The PDK used here is ASAP7 with modified .lib files: the timing, capacitance and power values were changed, while the .lef, .gds and wire RC files are unchanged. All results below are for the modified .lib, and differ from what the original PDK gives.

## src/rtl/mainfsm_if.sv

```systemverilog
// Control bundle between the multicycle main FSM and the datapath/decoder side.
// master = FSM (samples Op/Funct, drives strobes and selects); slave = consumer.
interface mainfsm_if #(
   parameter int STATE_W = 4
);
   logic [1:0]         Op;
   logic [5:0]         Funct;
   logic               IRWrite;
   logic               AdrSrc;
   logic [1:0]         ALUSrcA;
   logic [1:0]         ALUSrcB;
   logic [1:0]         ResultSrc;
   logic               NextPC;
   logic               RegW;
   logic               MemW;
   logic               Branch;
   logic               ALUOp;
   logic [STATE_W-1:0] State;

   modport master (
      input  Op, Funct,
      output IRWrite, AdrSrc, ALUSrcA, ALUSrcB, ResultSrc,
             NextPC, RegW, MemW, Branch, ALUOp, State
   );

   modport slave (
      output Op, Funct,
      input  IRWrite, AdrSrc, ALUSrcA, ALUSrcB, ResultSrc,
             NextPC, RegW, MemW, Branch, ALUOp, State
   );
endinterface

```

## src/rtl/mainfsm.sv

```systemverilog
// Multicycle ARM control FSM (Moore); FETCH->FETCH takes 2..5 cycles depending on instruction class.
// No backpressure: advances every clock, Op/Funct are only looked at in DECODE and MEMADR.
module mainfsm #(
   parameter int STATE_W = 4
) (
   input  logic      clk,
   input  logic      reset,
   mainfsm_if.master bus
);
   localparam logic [STATE_W-1:0] FETCH  = STATE_W'(0);
   localparam logic [STATE_W-1:0] DECODE = STATE_W'(1);
   localparam logic [STATE_W-1:0] MEMADR = STATE_W'(2);
   localparam logic [STATE_W-1:0] MEMRD  = STATE_W'(3);
   localparam logic [STATE_W-1:0] MEMWB  = STATE_W'(4);
   localparam logic [STATE_W-1:0] MEMWR  = STATE_W'(5);
   localparam logic [STATE_W-1:0] EXECR  = STATE_W'(6);
   localparam logic [STATE_W-1:0] EXECI  = STATE_W'(7);
   localparam logic [STATE_W-1:0] ALUWB  = STATE_W'(8);
   localparam logic [STATE_W-1:0] BRANCH = STATE_W'(9);

   logic [STATE_W-1:0] state;
   logic [STATE_W-1:0] next_state;

   // Only the I bit and the L bit of Funct steer this machine.
   logic unused_funct;
   assign unused_funct = &{1'b0, bus.Funct[4:1]};

   always_ff @(posedge clk) begin
      if (reset) state <= FETCH;
      else       state <= next_state;
   end

   always_comb begin
      next_state = FETCH;
      case (state)
         FETCH:  next_state = DECODE;
         DECODE: begin
            case (bus.Op)
               2'b00:   next_state = bus.Funct[5] ? EXECI : EXECR;
               2'b01:   next_state = MEMADR;
               2'b10:   next_state = BRANCH;
               default: next_state = FETCH;
            endcase
         end
         MEMADR: next_state = bus.Funct[0] ? MEMRD : MEMWR;
         MEMRD:  next_state = MEMWB;
         EXECR:  next_state = ALUWB;
         EXECI:  next_state = ALUWB;
         default: next_state = FETCH;
      endcase
   end

   // Illegal codes fall through to the all-zero defaults, so no strobe can escape.
   always_comb begin
      bus.IRWrite   = 1'b0;
      bus.AdrSrc    = 1'b0;
      bus.ALUSrcA   = 2'b00;
      bus.ALUSrcB   = 2'b00;
      bus.ResultSrc = 2'b00;
      bus.NextPC    = 1'b0;
      bus.RegW      = 1'b0;
      bus.MemW      = 1'b0;
      bus.Branch    = 1'b0;
      bus.ALUOp     = 1'b0;
      case (state)
         FETCH: begin
            bus.IRWrite   = 1'b1;
            bus.NextPC    = 1'b1;
            bus.ALUSrcA   = 2'b01;
            bus.ALUSrcB   = 2'b10;
            bus.ResultSrc = 2'b10;
         end
         DECODE: begin
            bus.ALUSrcA   = 2'b01;
            bus.ALUSrcB   = 2'b10;
            bus.ResultSrc = 2'b10;
         end
         MEMADR: bus.ALUSrcB = 2'b01;
         MEMRD:  bus.AdrSrc  = 1'b1;
         MEMWB: begin
            bus.ResultSrc = 2'b01;
            bus.RegW      = 1'b1;
         end
         MEMWR: begin
            bus.AdrSrc = 1'b1;
            bus.MemW   = 1'b1;
         end
         EXECR:  bus.ALUOp = 1'b1;
         EXECI: begin
            bus.ALUSrcB = 2'b01;
            bus.ALUOp   = 1'b1;
         end
         ALUWB:  bus.RegW = 1'b1;
         BRANCH: begin
            bus.ALUSrcA   = 2'b10;
            bus.ALUSrcB   = 2'b01;
            bus.ResultSrc = 2'b10;
            bus.Branch    = 1'b1;
         end
         default: ;
      endcase
   end

   assign bus.State = state;
endmodule
```

## src/flat_wrapper.sv

```systemverilog
// flat-port wrapper written by rule: the top's interface ports become plain ports
module mainfsm_flat 
#(
   parameter int STATE_W = 4
)
  (clk, reset, bus_Op, bus_Funct, bus_IRWrite, bus_AdrSrc, bus_ALUSrcA, bus_ALUSrcB, bus_ResultSrc, bus_NextPC, bus_RegW, bus_MemW, bus_Branch, bus_ALUOp, bus_State);
  mainfsm_if #(.STATE_W(STATE_W)) bus_i ();
  input  logic clk;
  input  logic reset;
  input wire logic [$bits(bus_i.Op)-1:0] bus_Op;
  input wire logic [$bits(bus_i.Funct)-1:0] bus_Funct;
  output wire logic [$bits(bus_i.IRWrite)-1:0] bus_IRWrite;
  output wire logic [$bits(bus_i.AdrSrc)-1:0] bus_AdrSrc;
  output wire logic [$bits(bus_i.ALUSrcA)-1:0] bus_ALUSrcA;
  output wire logic [$bits(bus_i.ALUSrcB)-1:0] bus_ALUSrcB;
  output wire logic [$bits(bus_i.ResultSrc)-1:0] bus_ResultSrc;
  output wire logic [$bits(bus_i.NextPC)-1:0] bus_NextPC;
  output wire logic [$bits(bus_i.RegW)-1:0] bus_RegW;
  output wire logic [$bits(bus_i.MemW)-1:0] bus_MemW;
  output wire logic [$bits(bus_i.Branch)-1:0] bus_Branch;
  output wire logic [$bits(bus_i.ALUOp)-1:0] bus_ALUOp;
  output wire logic [$bits(bus_i.State)-1:0] bus_State;
  assign bus_i.Op = bus_Op;
  assign bus_i.Funct = bus_Funct;
  assign bus_IRWrite = bus_i.IRWrite;
  assign bus_AdrSrc = bus_i.AdrSrc;
  assign bus_ALUSrcA = bus_i.ALUSrcA;
  assign bus_ALUSrcB = bus_i.ALUSrcB;
  assign bus_ResultSrc = bus_i.ResultSrc;
  assign bus_NextPC = bus_i.NextPC;
  assign bus_RegW = bus_i.RegW;
  assign bus_MemW = bus_i.MemW;
  assign bus_Branch = bus_i.Branch;
  assign bus_ALUOp = bus_i.ALUOp;
  assign bus_State = bus_i.State;
  mainfsm #(.STATE_W(STATE_W)) u_core (.clk(clk), .reset(reset), .bus(bus_i));
endmodule
```

## config.mk

```make
export PLATFORM = asap7
export DESIGN_NAME = mainfsm_flat
export DESIGN_NICKNAME = d
export VERILOG_FILES = /design/src/rtl/mainfsm_if.sv /design/src/rtl/mainfsm.sv /design/src/flat_wrapper.sv
export SDC_FILE = /design/constraint.sdc
export NUM_CORES = 1
export LEC_CHECK = 0
export ABC_AREA = 1
export BUFFER_PORTS_ARGS = -buffer_cell BUFx4_ASAP7_75t_R
export CAP_MARGIN = 15
export CORE_AREA = 1 1 5.1 5.3
export CORNER = TC
export CTS_CLUSTER_DIAMETER = 30
export DETAILED_ROUTE_END_ITERATION = 6
export DIE_AREA = 0 0 6.1 6.3
export PLACE_DENSITY = 0.71
export SETUP_SLACK_MARGIN = 15.0
export SLEW_MARGIN = 15
export SYNTH_ARGS = -nofsm -noshare
export SYNTH_HDL_FRONTEND = slang
export SYNTH_SLANG_ARGS = --single-unit
export TC_NLDM_LIB_FILES = /design/modified/asap7sc7p5t_AO_RVT_TT_nldm_211120.lib /design/modified/asap7sc7p5t_INVBUF_RVT_TT_nldm_220122.lib /design/modified/asap7sc7p5t_OA_RVT_TT_nldm_211120.lib /design/modified/asap7sc7p5t_SIMPLE_RVT_TT_nldm_211120.lib /design/modified/asap7sc7p5t_SEQ_RVT_TT_nldm_220123.lib
```

## constraint.sdc

```tcl
# times in ps, capacitances in fF
create_clock -name clk -period 250 [get_ports clk]
set_clock_uncertainty 10 [all_clocks]
set_input_delay 12.5 -clock clk [delete_from_list [all_inputs] [get_ports clk]]
set_output_delay 12.5 -clock clk [all_outputs]
set_load 2 [all_outputs]
```

## asap7_excerpts/config.mk

```make
# Some lines of asap7/config.mk
# The design's config.mk overrides what is set with ?=.
export DONT_USE_CELLS          = *x1p*_ASAP7* *xp*_ASAP7*
export DONT_USE_CELLS          += SDF* ICG*
export IO_PLACER_H             ?= M4
export IO_PLACER_V             ?= M5
export MIN_ROUTING_LAYER       ?= M2
export MIN_CLK_ROUTING_LAYER   ?= M4
export MAX_ROUTING_LAYER       ?= M7
```

## asap7_excerpts/tech.lef

```lef
# Some lines of asap7/lef/asap7_tech_1x_201209.lef
LAYER M2
  TYPE ROUTING ;
  DIRECTION HORIZONTAL ;
  WIDTH 0.018 ;
  PITCH 0.045 0.036 ;
END M2
LAYER M3
  TYPE ROUTING ;
  DIRECTION VERTICAL ;
  PITCH 0.036 ;
  WIDTH 0.018 ;
END M3
LAYER M4
  TYPE ROUTING ;
  DIRECTION HORIZONTAL ;
  PITCH 0.048 ;
  WIDTH 0.024 ;
END M4
LAYER M5
  TYPE ROUTING ;
  DIRECTION VERTICAL ;
  PITCH 0.048 ;
  WIDTH 0.024 ;
END M5
LAYER M6
  TYPE ROUTING ;
  DIRECTION HORIZONTAL ;
  PITCH 0.064 ;
  WIDTH 0.032 ;
END M6
LAYER M7
  TYPE ROUTING ;
  DIRECTION VERTICAL ;
  PITCH 0.064 ;
  WIDTH 0.032 ;
  TYPE ROUTING ;
  DIRECTION VERTICAL ;
END M7
# Some lines of asap7/lef/asap7sc7p5t_28_R_1x_220121a.lef
SITE asap7sc7p5t
  CLASS CORE ;
  SIZE 0.054 BY 0.270 ;
END asap7sc7p5t
```

## asap7_excerpts/setRC.tcl

```tcl
# Some lines of asap7/setRC.tcl
# Resistance in kohm and capacitance in fF, per um of wire. Final timing uses extracted values instead.
set_layer_rc -layer M2 -resistance 4.62311E-02 -capacitance 1.84542E-01
set_layer_rc -layer M3 -resistance 3.63251E-02 -capacitance 1.53955E-01
set_layer_rc -layer M4 -resistance 2.03083E-02 -capacitance 1.89434E-01
set_layer_rc -layer M5 -resistance 1.93005E-02 -capacitance 1.71593E-01
set_layer_rc -layer M6 -resistance 1.18619E-02 -capacitance 1.76146E-01
set_layer_rc -layer M7 -resistance 1.25311E-02 -capacitance 1.47030E-01
set_wire_rc -signal -resistance 3.23151E-02 -capacitance 1.73323E-01
set_wire_rc -clock -resistance 5.13971E-02 -capacitance 1.44549E-01
```

## asap7_excerpts/modified/cells.lib

```liberty
/* modified .lib: these are not the original PDK's values */
/* Excerpt of the modified library that the flow read. Cells: for some kinds of gate, the type with
   the most instances after synthesis of the first run. It also covers part of the worst setup path
   after layout of the first run. Delay tables are given for some arcs of that path, cut to the rows
   and columns near its slews and loads. The other tables are samples, cut to their first index
   points. Units and nominal conditions, the same in each file, are given once. Everything else is
   left out. */
/* /design/modified/asap7sc7p5t_AO_RVT_TT_nldm_211120.lib (modified) */
library (asap7sc7p5t_AO_RVT_TT_nldm_211120) {
  delay_model : table_lookup;
  capacitive_load_unit (1,ff);
  leakage_power_unit : "1pW";
  time_unit : "1ps";
  voltage_unit : "1V";
  input_threshold_pct_fall : 50;
  input_threshold_pct_rise : 50;
  nom_voltage : 0.7;
  output_threshold_pct_fall : 50;
  output_threshold_pct_rise : 50;
  slew_lower_threshold_pct_fall : 10;
  slew_lower_threshold_pct_rise : 10;
  slew_upper_threshold_pct_fall : 90;
  slew_upper_threshold_pct_rise : 90;
  lu_table_template (delay_template_7x7_x1) {
    variable_1 : input_net_transition;
    variable_2 : total_output_net_capacitance;
  }
  cell (AO211x2_ASAP7_75t_R) {
    area : 0.23328;
    leakage_power () {
      value : 161.478;
    }
    pin (Y) {
      direction : output;
      function : "(A1 * A2) + (B) + (C)";
      timing () {
        related_pin : "A1";
        timing_sense : positive_unate;
        timing_type : combinational;
        cell_rise (delay_template_7x7_x1) {
          index_1 ("5, 10");
          index_2 ("1.44, 2.88");
          values ( \
            "25.7785, 29.4875", \
            "27.0867, 30.8174" \
          );
        }
      }
    }
    pin (A1) {
      direction : input;
      capacitance : 1.11272;
    }
    pin (A2) {
      direction : input;
      capacitance : 1.04844;
    }
    pin (B) {
      direction : input;
      capacitance : 1.00876;
    }
    pin (C) {
      direction : input;
      capacitance : 1.05764;
    }
  }
}
/* /design/modified/asap7sc7p5t_INVBUF_RVT_TT_nldm_220122.lib (modified) */
library (asap7sc7p5t_INVBUF_RVT_TT_nldm_211120) {
  lu_table_template (delay_template_7x7_x1) {
    variable_1 : input_net_transition;
    variable_2 : total_output_net_capacitance;
  }
  cell (BUFx2_ASAP7_75t_R) {
    area : 0.0729;
    leakage_power () {
      value : 60.0274;
    }
    pin (Y) {
      direction : output;
      function : "A";
    }
    pin (A) {
      direction : input;
      capacitance : 0.65182;
    }
  }
  cell (BUFx3_ASAP7_75t_R) {
    area : 0.08748;
    pin (Y) {
      direction : output;
      function : "A";
      timing () {
        related_pin : "A";
        timing_sense : positive_unate;
        timing_type : combinational;
        cell_fall (delay_template_7x7_x1) {
          index_1 ("20, 40");
          index_2 ("2.88, 5.76, 11.52");
          values ( \
            "21.5704, 24.8958, 30.6837", \
            "27.1963, 30.6319, 36.5926" \
          );
        }
      }
    }
    pin (A) {
      direction : input;
      capacitance : 0.7681;
    }
  }
  cell (INVx1_ASAP7_75t_R) {
    area : 0.04374;
    leakage_power () {
      value : 31.7185;
    }
    pin (Y) {
      direction : output;
      function : "!A";
      timing () {
        related_pin : "A";
        timing_sense : negative_unate;
        timing_type : combinational;
        cell_rise (delay_template_7x7_x1) {
          index_1 ("5, 10");
          index_2 ("0.72, 1.44");
          values ( \
            "7.73601, 11.0222", \
            "9.74328, 13.0098" \
          );
        }
      }
    }
    pin (A) {
      direction : input;
      capacitance : 0.849301;
    }
  }
}
/* /design/modified/asap7sc7p5t_OA_RVT_TT_nldm_211120.lib (modified) */
library (asap7sc7p5t_OA_RVT_TT_nldm_211120) {
  lu_table_template (delay_template_7x7_x1) {
    variable_1 : input_net_transition;
    variable_2 : total_output_net_capacitance;
  }
  cell (OA211x2_ASAP7_75t_R) {
    area : 0.11664;
    leakage_power () {
      value : 156.862;
    }
    pin (Y) {
      direction : output;
      function : "(A1 * B * C) + (A2 * B * C)";
      timing () {
        related_pin : "A1";
        timing_sense : positive_unate;
        timing_type : combinational;
        cell_rise (delay_template_7x7_x1) {
          index_1 ("5, 10, 20");
          index_2 ("1.44, 2.88, 5.76");
          values ( \
            "20.5789, 23.8539, 29.3219", \
            "21.6811, 24.9602, 30.4217", \
            "24.1022, 27.3695, 32.8149" \
          );
        }
      }
    }
    pin (A1) {
      direction : input;
      capacitance : 0.527139;
    }
    pin (A2) {
      direction : input;
      capacitance : 0.558261;
    }
    pin (B) {
      direction : input;
      capacitance : 0.425317;
    }
    pin (C) {
      direction : input;
      capacitance : 0.43681;
    }
  }
}
/* /design/modified/asap7sc7p5t_SIMPLE_RVT_TT_nldm_211120.lib (modified) */
library (asap7sc7p5t_SIMPLE_RVT_TT_nldm_211120) {
  lu_table_template (delay_template_7x7_x1) {
    variable_1 : input_net_transition;
    variable_2 : total_output_net_capacitance;
  }
  power_lut_template (power_template_7x7_x1) {
    variable_1 : input_transition_time;
    variable_2 : total_output_net_capacitance;
  }
  cell (AND2x2_ASAP7_75t_R) {
    area : 0.08748;
    leakage_power () {
      value : 71.8973;
    }
    pin (Y) {
      direction : output;
      function : "(A * B)";
      timing () {
        related_pin : "A";
        timing_sense : positive_unate;
        timing_type : combinational;
        cell_rise (delay_template_7x7_x1) {
          index_1 ("5, 10, 20");
          index_2 ("1.44, 2.88");
          values ( \
            "23.5459, 27.8878", \
            "25.0136, 29.3424", \
            "27.811, 32.1323" \
          );
        }
      }
    }
    pin (A) {
      direction : input;
      capacitance : 0.65249;
    }
    pin (B) {
      direction : input;
      capacitance : 0.710535;
    }
  }
  cell (NAND3x1_ASAP7_75t_R) {
    area : 0.16038;
    leakage_power () {
      value : 66.682;
    }
    pin (Y) {
      direction : output;
      function : "(!A) + (!B) + (!C)";
      timing () {
        related_pin : "A";
        timing_sense : negative_unate;
        timing_type : combinational;
        cell_rise (delay_template_7x7_x1) {
          index_1 ("20, 40");
          index_2 ("0.72, 1.44");
          values ( \
            "13.6834, 16.7788", \
            "18.1953, 22.3858" \
          );
        }
      }
      internal_power () {
        related_pin : "C";
        rise_power (power_template_7x7_x1) {
          index_1 ("5, 10, 20");
          index_2 ("0.72, 1.44, 2.88");
          values ( \
            "0.403007, 0.402967, 0.402595", \
            "0.395384, 0.397285, 0.398053", \
            "0.39112, 0.389232, 0.391743" \
          );
        }
      }
    }
    pin (A) {
      direction : input;
      capacitance : 1.43587;
    }
    pin (B) {
      direction : input;
      capacitance : 1.39897;
    }
    pin (C) {
      direction : input;
      capacitance : 1.34088;
    }
  }
  cell (NOR2x1_ASAP7_75t_R) {
    area : 0.08748;
    leakage_power () {
      value : 36.1076;
    }
    pin (Y) {
      direction : output;
      function : "(!A * !B)";
      timing () {
        related_pin : "A";
        timing_sense : negative_unate;
        timing_type : combinational;
        cell_rise (delay_template_7x7_x1) {
          index_1 ("5, 10");
          index_2 ("0.72, 1.44");
          values ( \
            "8.73638, 11.3774", \
            "10.1517, 12.8136" \
          );
        }
      }
      internal_power () {
        related_pin : "B";
        rise_power (power_template_7x7_x1) {
          index_1 ("5, 10, 20");
          index_2 ("0.72, 1.44, 2.88");
          values ( \
            "0.159657, 0.162786, 0.165034", \
            "0.154595, 0.15941, 0.160745", \
            "0.151119, 0.153685, 0.156535" \
          );
        }
      }
    }
    pin (A) {
      direction : input;
      capacitance : 1.13154;
    }
    pin (B) {
      direction : input;
      capacitance : 1.14941;
    }
  }
  cell (OR3x1_ASAP7_75t_R) {
    area : 0.08748;
    leakage_power () {
      value : 44.4539;
    }
    pin (Y) {
      direction : output;
      function : "(A) + (B) + (C)";
      timing () {
        related_pin : "B";
        timing_sense : positive_unate;
        timing_type : combinational;
        cell_fall (delay_template_7x7_x1) {
          index_1 ("20, 40, 80");
          index_2 ("0.72, 1.44, 2.88");
          values ( \
            "36.8497, 41.1183, 48.1802", \
            "42.1812, 46.5019, 53.6218", \
            "50.2074, 54.7486, 62.1187" \
          );
        }
      }
    }
    pin (A) {
      direction : input;
      capacitance : 0.585594;
    }
    pin (B) {
      direction : input;
      capacitance : 0.547531;
    }
    pin (C) {
      direction : input;
      capacitance : 0.547815;
    }
  }
}
/* /design/modified/asap7sc7p5t_SEQ_RVT_TT_nldm_220123.lib (modified) */
library (asap7sc7p5t_SEQ_RVT_TT_nldm_220123) {
  lu_table_template (delay_template_7x7) {
    variable_1 : input_net_transition;
    variable_2 : total_output_net_capacitance;
  }
  power_lut_template (passive_power_template_7x1) {
    variable_1 : input_transition_time;
  }
  cell (DFFHQNx1_ASAP7_75t_R) {
    area : 0.2916;
    leakage_power () {
      value : 140.14;
    }
    pin (QN) {
      direction : output;
      function : "IQN";
      timing () {
        related_pin : "CLK";
        timing_sense : non_unate;
        timing_type : rising_edge;
        cell_fall (delay_template_7x7) {
          index_1 ("5, 10");
          index_2 ("2.88, 5.76");
          values ( \
            "52.461, 63.5204", \
            "54.008, 65.0677" \
          );
        }
      }
    }
    pin (CLK) {
      direction : input;
      capacitance : 0.526957;
      internal_power () {
        when : "(!D * !QN)";
        fall_power (passive_power_template_7x1) {
          index_1 ("5, 10, 20");
          values ( \
            "0.671389, 0.667374, 0.660472" \
          );
        }
      }
    }
    pin (D) {
      direction : input;
      capacitance : 0.620292;
    }
    ff (IQN,IQNN) {
      clocked_on : "CLK";
      next_state : "!D";
    }
  }
}
```

Results with the modified .lib:
== Yosys cells after proc, flatten, opt, wreduce, memory -nomap -nowiden ==
Index checks and enable logic that the tools add are counted.
W data, S select, Z words.
Storage, ports and cells
  bits in registers: 4
  input port bits: 10
  output and inout bits: 17
  word-level logic and storage cells: 33
Operators by class
  equality and inequality tests: 11
  multiplexer cells: 13
  reduce and logical (&&, ||, !) cells: 8
Operators by type and width (number)
  $pmux W4 S5: 1
  $eq A4 B3 Y1 const B: 4
  $pmux W2 S2: 3
  $pmux W4 S3: 1
  $eq A4 B2 Y1 const B: 2
  $eq A4 B4 Y1 const B: 2
  $reduce_or A2 Y1: 4
  $mux W1: 7
  $reduce_or A3 Y1: 2
  $eq A4 B1 Y1 const B: 1
  $logic_not A4 Y1: 1
  $mux W3: 1
  $eq A2 B1 Y1 const B: 1
  $eq A2 B2 Y1 const B: 1
  $logic_not A2 Y1: 1

== Depth between registers and ports, before layout ==
Gate-level depths: netlist of the first run.
  depth after elaboration: 3
  depth in mapped cells: 6
  gate-level depth less buffers: 6

== Least setup slack after synthesis of the first run ==
Ideal clock, no wire load.
  path kind: register to output
  from: register u_core.state[3], in the netlist u_core.bus.State[3]
  to: output bus_NextPC
  arrival: 195.2 ps
  required time: 227.5 ps
  slack: 32.3 ps
  stages on the path, launching flop included: 5
  buffers on the path: 1
  cell sequence: DFFHQNx1 NAND2x2 NOR2x1 AND2x2 BUFx2
Between the ends
  longest elaborated chain between the ends: 2
Ends and longest elaborated chain
  start: declaration: line mainfsm.sv:21  | logic [STATE_W-1:0] state;
  start signal: assignment: line mainfsm.sv:30  | else state <= next_state;
  $logic_not A4 Y1
  $mux W1
  end: declaration: line flat_wrapper.sv:17  | output wire logic [$bits(bus_i.NextPC)-1:0] bus_NextPC;
Every way passes these cells.

== Worst setup path in the final report of the first run ==
  from: register u_core.state[1], in the netlist u_core.bus.State[1]
  to: output bus_ALUSrcB[0]
Between the ends
  longest elaborated chain between the ends: 3
Ends and longest elaborated chain
  $eq A4 B2 Y1 (tied with other cells): line mainfsm.sv:65  | case (state)
  $reduce_or A3 Y1 (no source line) / $reduce_or A2 Y1 (equally long branches)
  $pmux W2 S2 (*): line mainfsm.sv:65
  end: declaration: line flat_wrapper.sv:15  | output wire logic [$bits(bus_i.ALUSrcB)-1:0] bus_ALUSrcB;
Mark *: on every way between the ends. The rest lies on a longest branch, timed or not.

== Cells and area after synthesis of the first run, for the excerpt's cell types ==
Instances and area
  NOR2x1: number 7, area 0.612 sq um
  INVx1: number 5, area 0.219 sq um
  DFFHQNx1: number 4, area 1.166 sq um
  NAND3x1: number 4, area 0.642 sq um
  OA211x2: number 3, area 0.350 sq um
  BUFx2: number 3, area 0.219 sq um
  OR3x1: number 2, area 0.175 sq um
  AO211x2: number 1, area 0.233 sq um
  AND2x2: number 1, area 0.087 sq um
  other types (12): number 24, area 2.726 sq um
  all cells: number 54, area 6.430 sq um

== Worst setup path after layout of the first run, arc by arc ==
With extracted wires. A load is pins plus wire; the timer also models wire resistance, so a delay can differ from the table's value at that load.
Start of the path
  path kind: register to output
  launch clock arrival: 31.0 ps
Arc by arc
  DFFHQNx1: arc CLK to QN, edge in and out rise to fall, wire delay to the input 0.0 ps, input transition 9.2 ps, fanout 3, load capacitance 3.28 fF, arc delay 55.2 ps
  BUFx3: arc A to Y, edge in and out fall to fall, wire delay to the input 0.2 ps, input transition 34.0 ps, fanout 9, load capacitance 10.33 fF, arc delay 32.6 ps
  OR3x1: arc B to Y, edge in and out fall to fall, wire delay to the input 1.2 ps, input transition 27.3 ps, fanout 1, load capacitance 1.54 fF, arc delay 43.5 ps
  NAND3x1: arc A to Y, edge in and out fall to rise, wire delay to the input 0.1 ps, input transition 21.2 ps, fanout 1, load capacitance 0.67 fF, arc delay 13.7 ps
  BUFx4: arc A to Y, edge in and out rise to rise, wire delay to the input 0.0 ps, input transition 18.3 ps, fanout 1, load capacitance 2.11 fF, arc delay 24.3 ps
At the end point
  arrival: 202.1 ps
  required time: 227.5 ps
  slack: 25.4 ps

Results with the modified .lib:
==> results.ini, run 1 <==
[synthesis]
yosys-top-cells-area=DFFHQNx1 18%, NAND3x1 10%, NOR2x1 9.5%
ys_seq_area_frac=0.1814
syn_inst=54
yosys.area.top_type_share=0.1814
ys_types=21
ys_ff_latch=4
yosysWarnings=1
avgSynthCellArea_um2=0.1191
synth_top_area_cell=DFFHQNx1
syn_nets=64
netlist_area_um2=6.430

[pwr]
intPower_mw=0.05963
p_seq_frac=0.297
swShare=0.3561
powerDensity_nw_per_um2=9698
power_mw=0.09261
power.share.combinational=0.459
p_leak_nw=5.457
power_frac_clock=0.244
p_switching_mw=0.03298
ir_worst_vdd_v=0.001751

[die]
start_util=0.3920
die_w_um=6.100
core_um2=16.40
rows=15
io_pins=27
fp.dieH_um=6.300
dieArea_um2=38.43

[place]
portBuffers=22
dp_hpwl_um=102.6
gp_congestion=0.4708

[clocking]
tritoncts=done
htree_levels=1
clkSinkCount=4
cts_setup_buffers=0
clk_pin_slew_ps=9
clockBufferDepth=2
clock-root-buffer=BUFx2
clock_latency_ps=31
cts-buffers-inserted=3

[cells_and_area]
fillerInstances=97
largest_register_ffs=4
final_common_cell=BUFx4
layout_common_cells=22 x BUFx4, 7 x NOR2x1, 5 x INVx1
n_antenna_cell=0
final_nets=89
drive_above_1_share=0.6104
area_delta_synth_final_pct=48.52

[global_route]
gr-total-overflow=0
grtUsageTotal=0.03921
grt_start_max_net_pins=10
grt_pass1_vias=497
grt_first_pass_wirelength_um=193

[worst_setup_path]
worstSetupPathType=reg -> out
cp-end-kind=primary output
cp.required_ps=228
cp-start-kind=flop
path_max_fanout=9
arrival_ps=202

[sta]
finalMaxSlewViolations=0
period_needed_ps=224.6
grt_setup_unrepaired=no
fin_tns_setup_ps=0
hold_viol=0
fmax_mhz=4453
tightest_slew_ps=51.04
fin_crit_sh=0.8983
setup_viol=0
maxSlewHeadroom=0.8405

[detailed_routing]
vias=485
drtPass1Iterations=3
wl_per_cell_um=1.065
drc_errors=0
postRouteAntennaNets=0
vias_per_cell=4.533
drtIter0Drc=4
routed_wl_um=114

[flow_run]
maxCapViolations=0

[hold_path]
hold_class=in -> reg

[run_status]
status=finished clean

area by class of cell:
class	count	area, um^2	share of cell area
inverter	10	0.6124	0.06412
timing repair buffer	25	2.508	0.2626
sequential	4	1.196	0.1252
tap	30	0.8748	0.09160
clock buffer	3	0.2187	0.02290
multi-input combinational	35	4.141	0.4336
final timing paths:
path	end	startpoint	slack (ps)	cells after the start
setup reg to reg	u_core.bus.State[2]	u_core.bus.State[3]	63	5
hold reg to reg	u_core.bus.State[0]	u_core.bus.State[1]	80	2
hold / removal	u_core.bus.State[3]	bus_Op[1]	2	3
setup / recovery	bus_ALUSrcB[0]	u_core.bus.State[1]	25	4
power groups by stage:
| stage | registers, mW | clock network, mW | logic (mW) |
|---|---|---|---|
| detailed placement | 0.0278 | 0 | 0.0430 |
| global route | 0.0276 | 0.0237 | 0.0442 |
| finish | 0.0275 | 0.0226 | 0.0425 |
| CTS | 0.0274 | 0.0229 | 0.0430 |
| floorplan | 0.0271 | 0 | 0.0283 |
| global placement | 0.0278 | 0 | 0.0428 |
cell families after synthesis:
family / after synthesis / synth area share
AO/OA/AOI/OAI: 9 / 0.1769
buffers and inverters: 15 / 0.1746
flip-flops: 4 / 0.1814
AND/OR/NAND/NOR: 26 / 0.4671
synth_stat cells, drive strengths merged:
cell type,instances
OR3,2
AO211,1
NOR3,2
NAND2,7
AOI21,1
BUF,5
INV,10
AND2,1
NOR2,9
OA211,3
DFFHQN,4
NAND3,4
AND3,1
OA21,2
OAI21,2
stage by stage:
stage / setup slack (ps) / util / cell area [um^2] / hold slack (ps) / cells
6_report: 25.42 / 0.5822 / 9.550 / 2.285 / 107
5_1_grt: 17.68 / 0.5822 / 9.550 / 3.493 / 107
4_1_cts: 19.99 / 0.5813 / 9.535 / 2.764 / 107
3_5_place_dp: 48.15 / 0.5671 / 9.302 / 37.56 / 104
3_3_place_gp: 48.30 / 0.5671 / 9.302 / 36.94 / 104
2_1_floorplan: 32.28 / - / 6.430 / 9.905 / 54
critical path, cell delays in order, from the launching register on:
cell and delay, ps:
DFFHQNx1 55, BUFx3 33, OR3x1 44, NAND3x1 14
BUFx4 24
routing by layer:
| metal | vias up | global-route usage | routed length (um) |
|---|---|---|---|
| M1 | 215 | - | - |
| M6 | 0 | 0 | 0 |
| M2 | 234 | 0.07543 | 42 |
| M7 | - | 0 | 0 |
| M4 | 9 | 0.01950 | 15 |
| M5 | 0 | 0.01959 | 4 |
| M3 | 27 | 0.07730 | 51 |
repair_timing:
action | CTS | global route
hold buffers | 0 | 0
gates resized for setup | 1 | 1
setup endpoints to repair | 1 | 2
(Power assumes the default switching activity.)
==> run 2, diff against run 1 <==
--- a/config.mk
+++ b/config.mk
@@ -14,6 +14,7 @@
 export DETAILED_ROUTE_END_ITERATION = 6
 export DIE_AREA = 0 0 6.1 6.3
 export PLACE_DENSITY = 0.71
+export REMOVE_ABC_BUFFERS = 1
 export SETUP_SLACK_MARGIN = 15.0
 export SLEW_MARGIN = 15
 export SYNTH_ARGS = -nofsm -noshare
Results with the modified .lib:
==> run 2 against run 1 <==
Via count rose by 6.4%; first-iteration DRC count rose by 100%; clock-buffer cell count did not move; highest routed layer unchanged.
==> results.ini, run 2 (synthesis results as in run 1) <==
[worst_setup_path]
cp-start-kind=flop
slowest_stage=DFFHQNx2
cp.buffers_inverters=3
arrival_ps=204
crit_chain=INVx2 > NOR2x1 > NAND3x1 > INVx1 > BUFx4
cp-end-kind=primary output
path_max_fanout=5
critPathMaxStageDelay_ps=69
cp.required_ps=228
worstSetupPathType=reg -> out
critPathTopFamily=flip-flops

[cells_and_area]
n_antenna_cell=0
layout_common_cells=22 x BUFx4, 7 x NOR2x1, 5 x INVx1, 5 x BUFx3
drive_above_1_share=0.6329
fillerInstances=110
final_nets=91
final_common_cell=BUFx4
largest_register_ffs=4
area_delta_synth_final_pct=51.70

[place]
portBuffers=22
gp_congestion=0.4714
dp_hpwl_um=102.7

[sta]
maxSlewHeadroom=0.8399
period_needed_ps=226.5
setup_viol=0
fmax_mhz=4416
hold_viol=0
fin_crit_sh=0.9059
fin_tns_setup_ps=0
grt_setup_unrepaired=no
tightest_slew_ps=51.23
finalMaxSlewViolations=0

[clocking]
cts-buffers-inserted=3
hold_buffers=0
clockBufferDepth=2
htree_levels=1
clock-root-buffer=BUFx2
clock_latency_ps=31
clkSinkCount=4
tritoncts=done
clk_pin_slew_ps=9

[pwr]
powerDensity_nw_per_um2=9640
p_leak_nw=5.673
power_mw=0.09403
ir_worst_vdd_v=0.001943

[detailed_routing]
wl_m4_um=18
wl_m3_um=57
wl_per_cell_um=1.101
routed_wl_um=120
vias_per_cell=4.734
drc_errors=0
drtPass1Iterations=2
vias=516
drtIter0Drc=8
postRouteAntennaNets=0
m2Wirelength_um=40

[die]
start_util=0.3920
die_w_um=6.100
dieArea_um2=38.43
fp.dieH_um=6.300
rows=15
io_pins=27
core_um2=16.40

[flow_run]
maxCapViolations=0

[global_route]
gr-total-overflow=0
grtUsageTotal=0.04133
grt_pass1_vias=511
grt_first_pass_wirelength_um=202
grt_start_max_net_pins=9

[run_status]
status=finished clean

[hold_path]
hold_class=in -> reg

-- run 2: layout make-up --
type                            count  area (um^2)  area share
Clock buffer                        3       0.2187     0.02242
Inverter                           10       0.6269     0.06428
Timing Repair Buffer               27        2.683      0.2750
Sequential cell                     4        1.210      0.1241
Multi-Input combinational cell     35        4.141      0.4245
Tap cell                           30       0.8748     0.08969
-- run 2: path summary, 6_finish.rpt --
check                      startpoint             endpoint  slack (ps)  cells past startpoint
setup / recovery  u_core.bus.State[2]       bus_ALUSrcA[1]          24                      5
hold / removal              bus_Op[1]  u_core.bus.State[3]           2                      3
hold reg to reg   u_core.bus.State[0]  u_core.bus.State[0]          81                      2
setup reg to reg  u_core.bus.State[3]  u_core.bus.State[2]          63                      5
-- run 2: layer usage --
layer  part of all wire  GRT usage
M7                    0          0
M6                    0          0
M5                0.033    0.02285
M4                 0.15    0.02752
M3                 0.48    0.08299
M2                 0.33    0.06939
-- run 2: worst register-to-register path, delay by kind of cell, from the launching register on --
family	cells	stage delay (ps)
AO/OA/AOI/OAI	1	11
AND/OR/NAND/NOR	3	63
flip-flops	1	72
buffers and inverters	1	26
-- run 2: where the power goes --
part / switching, mW / internal, mW / leakage, nW
registers: 0.00300 / 0.0250 / 0.642
logic: 0.0221 / 0.0212 / 4.94
clock network: 0.00827 / 0.0144 / 0.0900
-- run 2: repair_timing --
item	in CTS	in global routing
setup buffers	0	2
resized for setup	2	2
cloned	0	0
endpoints found under the setup margin	3	4
-- run 2: stage by stage --
step / util / instance area [um^2] / worst slack (ps) / hold WS [ps] / instances
2_1_floorplan: - / 5.919 / 26.63 / 9.922 / 49
3_3_place_gp: 0.5671 / 9.302 / 44.21 / 37.04 / 104
3_5_place_dp: 0.5671 / 9.302 / 40.73 / 37.26 / 104
4_1_cts: 0.5822 / 9.550 / 15.90 / 2.147 / 107
5_1_grt: 0.5947 / 9.754 / 14.88 / 1.325 / 109
6_report: 0.5947 / 9.754 / 23.53 / 2.213 / 109
==> run 3, diff against run 2 <==
--- a/config.mk
+++ b/config.mk
@@ -13,7 +13,7 @@
 export CTS_CLUSTER_DIAMETER = 30
 export DETAILED_ROUTE_END_ITERATION = 6
 export DIE_AREA = 0 0 6.1 6.3
-export PLACE_DENSITY = 0.71
+export PLACE_DENSITY = 0.8
 export REMOVE_ABC_BUFFERS = 1
 export SETUP_SLACK_MARGIN = 15.0
 export SLEW_MARGIN = 15
Results with the modified .lib:
==> run 3 against run 2 <==
Critical path depth did not move; first-iteration DRC count grew 13%; maximum frequency is 0.62% lower; design area down 1.2%; routed wire length grew 1.7%; die area is the same; via count increased by 0.58%; clock power about the same; setup slack lost 1.4 ps; sequential share of layout area about the same; sequential power is 1% lower; final cell count decreased by 0.92%; largest cell class unchanged; largest power group unchanged; highest routed layer unchanged.
==> results.ini, run 3 (synthesis results as in run 1) <==
[detailed_routing]
drtPass1Iterations=2
vias=519
postRouteAntennaNets=0
drtIter0Drc=9
vias_per_cell=4.806
wl_per_cell_um=1.130
routed_wl_um=122
drc_errors=0

[hold_path]
hold_class=in -> reg
whs_endpoint=u_core.bus.State[3]
hold_start=bus_Op[1]
worstHoldPathCells=3

[cells_and_area]
final_common_cell=BUFx4
drive_above_1_share=0.6154
fillerInstances=101
design_area_um2=9.637
largest_register_ffs=4
regArea_um2=1.196
fin_cells=108
n_antenna_cell=0
layout_common_cells=22 x BUFx4, 7 x NOR2x1, 5 x INVx1
final_nets=90
multi_input_area_um2=4.141
area_delta_synth_final_pct=49.88

[worst_setup_path]
r2r_start=u_core.bus.State[3]
cp-end-kind=primary output
cp-start-kind=flop
reg2reg_depth=5
cp.required_ps=228
arrival_ps=205
r2r_slack_ps=62
path_max_fanout=5
worstSetupPathType=reg -> out
r2r-end=u_core.bus.State[2]

[global_route]
grtUsageTotal=0.04268
gr-total-overflow=0
grt_pass1_vias=521
grt_first_pass_wirelength_um=207
grt_start_max_net_pins=9

[sta]
period_needed_ps=227.9
fin_crit_sh=0.9115
setup_viol=0
grt_setup_unrepaired=no
fin_tns_setup_ps=0
maxSlewHeadroom=0.8360
finalMaxSlewViolations=0
tightest_slew_ps=52.49
fmax_mhz=4388
hold_viol=0

[clocking]
clkSinkCount=4
hold_buffers=0
clk_pin_slew_ps=9
clock-root-buffer=BUFx2
tritoncts=done
clockBufferDepth=2
htree_levels=1
cts-buffers-inserted=3
clock_latency_ps=31

[place]
gp_congestion=0.4797
portBuffers=22
dpl-instance-area_um2=9.302
dp_hpwl_um=106.2
dp_cells=104

[die]
io_pins=27
die_w_um=6.100
fp.dieH_um=6.300
start_util=0.3920
rows=15
dieArea_um2=38.43
core_um2=16.40

[run_status]
status=finished clean

[pwr]
ir_worst_vdd_v=0.001908
p_leak_nw=5.536
powerDensity_nw_per_um2=9670

[flow_run]
maxCapViolations=0

-- run 3: metrics by stage --
stage                     hold slack (ps)  setup slack, ps  utilization  power, mW
final                               2.359            22.11       0.5876    0.09320
after global routing                2.101            15.57       0.5876    0.09639
after CTS                           2.424            16.80       0.5813    0.09310
after detailed placement            37.57            47.58       0.5671    0.07084
after global placement              36.92            47.76       0.5671    0.07050
after floorplan                     9.922            26.63            -    0.05080
-- run 3: layer usage --
metal	global-route usage	part of all wire	vias up	wire length, um
M7	0	0	-	0
M6	0	0	0	0
M5	0.01850	0.041	0	5
M4	0.02523	0.11	13	13
M3	0.08706	0.50	30	61
M2	0.07755	0.34	259	41
M1	-	-	217	-
-- run 3: area by class of cell --
cell class | count | area share
tap | 30 | 0.09077
sequential | 4 | 0.1241
clock buffer | 3 | 0.02269
multi-input combinational | 35 | 0.4297
inverter | 10 | 0.06354
timing repair buffer | 26 | 0.2693
-- run 3: worst max-delay path by stage --
stage,slack [ps],to,cells past startpoint,start
4_1_cts,17,bus_Branch,5,u_core.bus.State[2]
6_report,22,bus_Branch,5,u_core.bus.State[2]
2_1_floorplan,27,bus_IRWrite,3,u_core.bus.State[1]
3_3_place_gp,48,bus_ALUSrcB[0],4,u_core.bus.State[3]
5_1_grt,16,bus_Branch,5,u_core.bus.State[2]
3_5_place_dp,48,bus_ALUSrcB[0],4,u_core.bus.State[3]
-- run 3: timing repair --
item | CTS | global route
endpoints found under the setup margin | 3 | 5
gates resized for setup | 1 | 1
setup buffers | 0 | 1
-- run 3: power by group --
part	total, mW	leakage [nW]	internal (mW)	switching (mW)
combinational	0.0432	4.84	0.0208	0.0225
clock	0.0224	0.0900	0.0144	0.00803
sequential	0.0276	0.610	0.0249	0.00264
total	0.0932	5.54	0.0601	0.0331
-- run 3: critical path: stages, from the launching register on --
cell and delay [ps]:
DFFHQNx2 69, INVx2 19, NOR2x1 16, NAND3x1 23
INVx1 19, BUFx4 27
